--- src/rtl/framebuffer_store_pkg.sv ---
// Shared framebuffer geometry, store FSM encodings and the RAM write payload.
// Both ends of the LED-matrix framebuffer RAM import this package.
package framebuffer_store_pkg;

   localparam int unsigned COLUMN_BITS    = 6;
   localparam int unsigned ROW_BITS       = 4;
   localparam int unsigned Y_BITS         = ROW_BITS + 1;
   localparam int unsigned PIXEL_BITS     = COLUMN_BITS + Y_BITS;
   localparam int unsigned RAM_ADDR_WIDTH = 11;
   localparam int unsigned PIXEL_COUNT    = 2048;
   localparam int unsigned PIXEL_WIDTH    = 16;
   localparam int unsigned BYTE_WIDTH     = 8;

   typedef enum logic [1:0] {
      ST_HI    = 2'd0,
      ST_LO    = 2'd1,
      ST_WRITE = 2'd2
   } store_state_t;

   typedef struct packed {
      logic [RAM_ADDR_WIDTH-1:0] address;
      logic [PIXEL_WIDTH-1:0]    data;
   } ram_write_t;

   function automatic logic is_last_pixel(input logic [PIXEL_BITS-1:0] pixel);
      return pixel == PIXEL_BITS'(PIXEL_COUNT - 1);
   endfunction

endpackage

--- src/rtl/framebuffer_store_address_map.sv ---
// Raster position {x,y} to framebuffer RAM address {half, row, column field}.
// The column field is inverted when MIRROR_COLUMNS is set so it matches the fetch side.
module framebuffer_store_address_map
   import framebuffer_store_pkg::*;
#(
   parameter bit MIRROR_COLUMNS = 1'b1
) (
   input  logic [COLUMN_BITS-1:0]    x,
   input  logic [Y_BITS-1:0]         y,
   output logic [RAM_ADDR_WIDTH-1:0] address_c
);

   logic                   half;
   logic [ROW_BITS-1:0]    row;
   logic [COLUMN_BITS-1:0] column_field;

   assign half         = y[ROW_BITS];
   assign row          = y[ROW_BITS-1:0];
   assign column_field = MIRROR_COLUMNS ? ~x : x;
   assign address_c    = {half, row, column_field};

endmodule

--- src/rtl/framebuffer_store.sv ---
// Write side of the LED-matrix framebuffer: assembles RGB565 pixels from a
// high-byte-first stream and writes them in raster order, one RAM write per pixel.
module framebuffer_store
   import framebuffer_store_pkg::*;
#(
   parameter bit MIRROR_COLUMNS = 1'b1
) (
   input  logic        clk_in,
   input  logic        reset,
   input  logic        frame_start,
   input  logic [7:0]  rx_data,
   input  logic        rx_valid,
   output logic        rx_ready,
   output logic [10:0] ram_address,
   output logic [15:0] ram_data_out,
   output logic        ram_write_enable,
   output logic        ram_clk_enable,
   output logic        frame_complete,
   output logic        overrun
);

   store_state_t state;
   store_state_t next_state;

   logic [PIXEL_BITS-1:0]     pixel_q;
   logic [PIXEL_BITS-1:0]     pixel_d;
   logic [BYTE_WIDTH-1:0]     hi_q;
   logic [BYTE_WIDTH-1:0]     hi_d;
   ram_write_t                wr_q;
   ram_write_t                wr_d;
   logic                      write_q;
   logic                      write_d;
   logic                      complete_q;
   logic                      complete_d;
   logic                      ready_q;
   logic                      ready_d;
   logic                      overrun_q;
   logic                      overrun_d;
   logic                      accept_c;
   logic [RAM_ADDR_WIDTH-1:0] pixel_address_c;

   // frame_start wins over a byte arriving in the same cycle
   assign accept_c = rx_valid & ready_q & ~frame_start;

   framebuffer_store_address_map #(
      .MIRROR_COLUMNS(MIRROR_COLUMNS)
   ) u_address_map (
      .x         (pixel_q[COLUMN_BITS-1:0]),
      .y         (pixel_q[PIXEL_BITS-1:COLUMN_BITS]),
      .address_c (pixel_address_c)
   );

   always_ff @(posedge clk_in) begin
      if (reset) state <= ST_HI;
      else       state <= next_state;
   end

   always_comb begin
      next_state = state;
      if (frame_start) begin
         next_state = ST_HI;
      end else begin
         case (state)
            ST_HI:    if (accept_c) next_state = ST_LO;
            ST_LO:    if (accept_c) next_state = ST_WRITE;
            ST_WRITE: next_state = ST_HI;
            default:  next_state = ST_HI;
         endcase
      end
   end

   // Next values of every registered output, derived from the transition being taken
   always_comb begin
      ready_d    = (next_state != ST_WRITE);
      write_d    = (next_state == ST_WRITE);
      complete_d = write_d & is_last_pixel(pixel_q);

      wr_d = wr_q;
      if (write_d) begin
         wr_d.address = pixel_address_c;
         wr_d.data    = {hi_q, rx_data};
      end

      // A write in flight still completes on frame_start, but the pointer restarts at 0
      pixel_d = pixel_q;
      if (frame_start)             pixel_d = '0;
      else if (state == ST_WRITE)  pixel_d = pixel_q + PIXEL_BITS'(1);

      hi_d = hi_q;
      if (frame_start)                      hi_d = '0;
      else if (state == ST_HI && accept_c)  hi_d = rx_data;

      overrun_d = overrun_q;
      if (frame_start)                overrun_d = 1'b0;
      else if (rx_valid && !ready_q)  overrun_d = 1'b1;
   end

   always_ff @(posedge clk_in) begin
      if (reset) begin
         pixel_q    <= '0;
         hi_q       <= '0;
         wr_q       <= '0;
         write_q    <= 1'b0;
         complete_q <= 1'b0;
         ready_q    <= 1'b0;
         overrun_q  <= 1'b0;
      end else begin
         pixel_q    <= pixel_d;
         hi_q       <= hi_d;
         wr_q       <= wr_d;
         write_q    <= write_d;
         complete_q <= complete_d;
         ready_q    <= ready_d;
         overrun_q  <= overrun_d;
      end
   end

   assign rx_ready         = ready_q;
   assign ram_address      = wr_q.address;
   assign ram_data_out     = wr_q.data;
   assign ram_write_enable = write_q;
   assign ram_clk_enable   = write_q;
   assign frame_complete   = complete_q;
   assign overrun          = overrun_q;

endmodule

--- config.mk ---
export PLATFORM = ihp-sg13g2
export DESIGN_NAME = framebuffer_store
export DESIGN_NICKNAME = d
export VERILOG_FILES = /design/src/rtl/framebuffer_store_pkg.sv /design/src/rtl/framebuffer_store_address_map.sv /design/src/rtl/framebuffer_store.sv
export SDC_FILE = /design/constraint.sdc
export NUM_CORES = 1
export LEC_CHECK = 0
export BUFFER_PORTS_ARGS = -buffer_cell sg13g2_buf_2
export CORE_ASPECT_RATIO = 0.5
export CORE_UTILIZATION = 33
export DETAILED_ROUTE_END_ITERATION = 12
export PLACE_DENSITY_LB_ADDON = 0.08
export SETUP_SLACK_MARGIN = 0.05
export SLEW_MARGIN = 10
export SYNTH_ARGS = -nofsm -noshare
export SYNTH_HDL_FRONTEND = slang
export SYNTH_SLANG_ARGS = --single-unit
--- constraint.sdc ---
create_clock -name clk_in -period 1.4 [get_ports clk_in]
set_input_delay 0.42 -clock clk_in [delete_from_list [all_inputs] [get_ports clk_in]]
set_output_delay 0.42 -clock clk_in [all_outputs]
set_load 0.005 [all_outputs]
==> metrics.cfg <==
[clock_tree]
clock-sinks=51
cts-root-buf=buf_8
cts_hold_buf=0
cts_buffer_depth=2
htreeDepth=3
cts_buffers=9
cts_tree=done
path_clk_slew_ps=30
post_cts_resized=0
postCtsSetupRepairBufs=0
clkLatencyLatePin_ps=180

[timing]
max_slew.worst_pin.slew_ps=305
fmax_mhz=881
period_share_pct=81.0
drv_fanout=0
hold_violations=0
finalSetupViolations=0
min_period_ps=1130
setup_tns_ps=0
rsz0062_at_grt=false
finalClockSkew_ps=1.96
maxSlewHeadroom_pct=87.8
slew_violations=0

[critical_path]
critical_path.max_stage_delay_ps=180
required_ps=1460
critPathSlowestCell=a21o_1
critical_path.most_common_cell=buf_2
crit_type=primary input to flop
cp-start-kind=primary input
arrival_ps=1190
setup.worst_path.end_class=flop
path_buf_inv=3
crit_path_max_fanout=8
worstPathCellList=buf_2 > or2_2 > nor2_1 > a21o_1 > buf_8 > buf_2 > o21ai_1
cp_top_family=buffers and inverters

[hold_path]
hold_path.class=flop to flop

[synth]
synthCells=219
avgSynthCellArea_um2=18.2
yosysWarnings=1
synth_cell_types=22
syn_area_mm2=0.00398
ys_seq_elements=51
synth_seq_area_share_pct=62.8

[global_routing]
grt_pass1_wl_um=10500
grtUsagemetal3_pct=7.18
grt-busiest-layer=Metal2
grt_util_metal4_pct=0
grt_use_metal2_pct=11.0
grt_use_total_pct=4.41
grt_pass1_vias=1683
grt-ovfl-total=0
grt_max_degree=9
antenna_found_initial=0

[power_and_ir_drop]
vdd_drop_max_mv=10.2
power_density_mw_per_mm2=581
p_leak_uw=0.427

[floorplan]
die_w_um=190
die-area_mm2=0.0214
start_util_pct=34.0
coreArea_mm2=0.0117
io_pins=44
rows=20
fp.dieH_um=113
tap_cells=0

[final_layout]
design_area_mm2=0.00503
final_cells=333
nets=342
syn2layout_area_growth_pct=26.4
antennaDiodeCount=0
final_util_pct=43.0
final_cell_mix=dfrbpq_1, tiehi, buf_2
drive_gt1_share_pct=18.9

[drt]
wl_metal4_um=32
drtIter0Drc=70
viasPerCell=4.82
metal2Wirelength_um=3660
wl_metal3_um=2900
remaining_drc_errors=0
vias=1606
wl_per_cell_um=19.8
routed_wirelength_um=6590
drt_first_pass_iters=4
ant_nets=0

[status]
outcome=completed

[placed_design]
place_area_mm2=0.00479
hpwlAfterDp_um=5160
gp_congestion=0.465
io_buffer_count=43
dp_cells=319

[flow_run]
max-cap-violations=0

-- routing by layer --
layer	up-vias	share of wire, %
Metal4	0	0.49
Metal5	-	0
Metal2	683	56
Metal3	10	44
Metal1	913	-
-- worst reg2reg max path, stage by stage (launching register included) --
cell and delay (ps):
dfrbpq_1 230, nand4_1 290, nor4_1 250, xnor2_1 140, nor2_1 40
-- cell type report --
| cell class | instances | area (µm²) |
|---|---|---|
| tie | 51 | 370 |
| multi-input combinational | 130 | 1220 |
| inverter | 28 | 152 |
| sequential | 51 | 2500 |
| clock buffer | 9 | 212 |
| clock inverter | 5 | 27.2 |
| fill | 753 | 6660 |
| timing repair buffer | 59 | 546 |
-- state kept, by name, summed over array words and instances (netlist names) --
| signal | cells |
|---|---|
| pixel_q | 11 |
| state | 2 |
| ram_address | 11 |
| ram_data_out | 16 |
| hi_q | 8 |
| rx_ready | 1 |
| frame_complete | 1 |
| overrun | 1 |
-- per-stage QoR --
stage | setup slack, ps | hold WS (ps) | total power [µW]
floorplan | 149 | 263 | 2050
CTS | 259 | 287 | 2950
global route | 186 | 299 | 3020
global placement | 73.1 | 280 | 2080
detailed placement | 66.6 | 279 | 2080
finish | 266 | 285 | 2920
-- Yosys cell counts --
library cell   n  area [µm²]
dfrbpq_1      51        2500
nand2_1       34         247
inv_1         28         152
o21ai_1       22         200
nor2_1        14         102
xnor2_1       11         160
a21oi_1        9        81.6
nand2b_1       9        81.6
buf_1          7        50.8
a21o_1         6        76.2
nor2b_1        6        54.4
nor4_1         6        65.3
nor3_1         4        36.3
buf_8          2        47.2
nand4_1        2        21.8
or2_2          2        21.8
nand2_2        1        10.9
nand3_1        1        9.07
nor3_2         1        16.3
nor4_2         1        21.8
tiehi          1        7.26
xor2_1         1        14.5
-- power by group --
| group | switching (µW) | total [µW] | internal (µW) |
|---|---|---|---|
| clock network | 372 | 857 | 484 |
| registers | 3.57 | 1990 | 1980 |
| logic | 48.2 | 76.5 | 28.3 |
-- logic make-up after synthesis --
family / after synthesis / synth area share [%]
xor+xnor: 12 / 4.38
compound gates: 37 / 8.99
simple gates: 81 / 17.3
buf+inv: 37 / 6.30
other cells: 1 / 0.183
flops: 51 / 62.8
-- path summary, 6_finish.rpt --
check	end	slack, ps	depth (start not counted)	from
worst max-delay path	ram_address[10]	270	7	frame_start
worst min register to register	ram_data_out[12]	290	2	hi_q[4]
worst max register to register	pixel_q[9]	340	4	pixel_q[2]
worst min-delay path	ram_data_out[12]	290	2	hi_q[4]
Note: power is estimated with default switching activity, not from simulation.
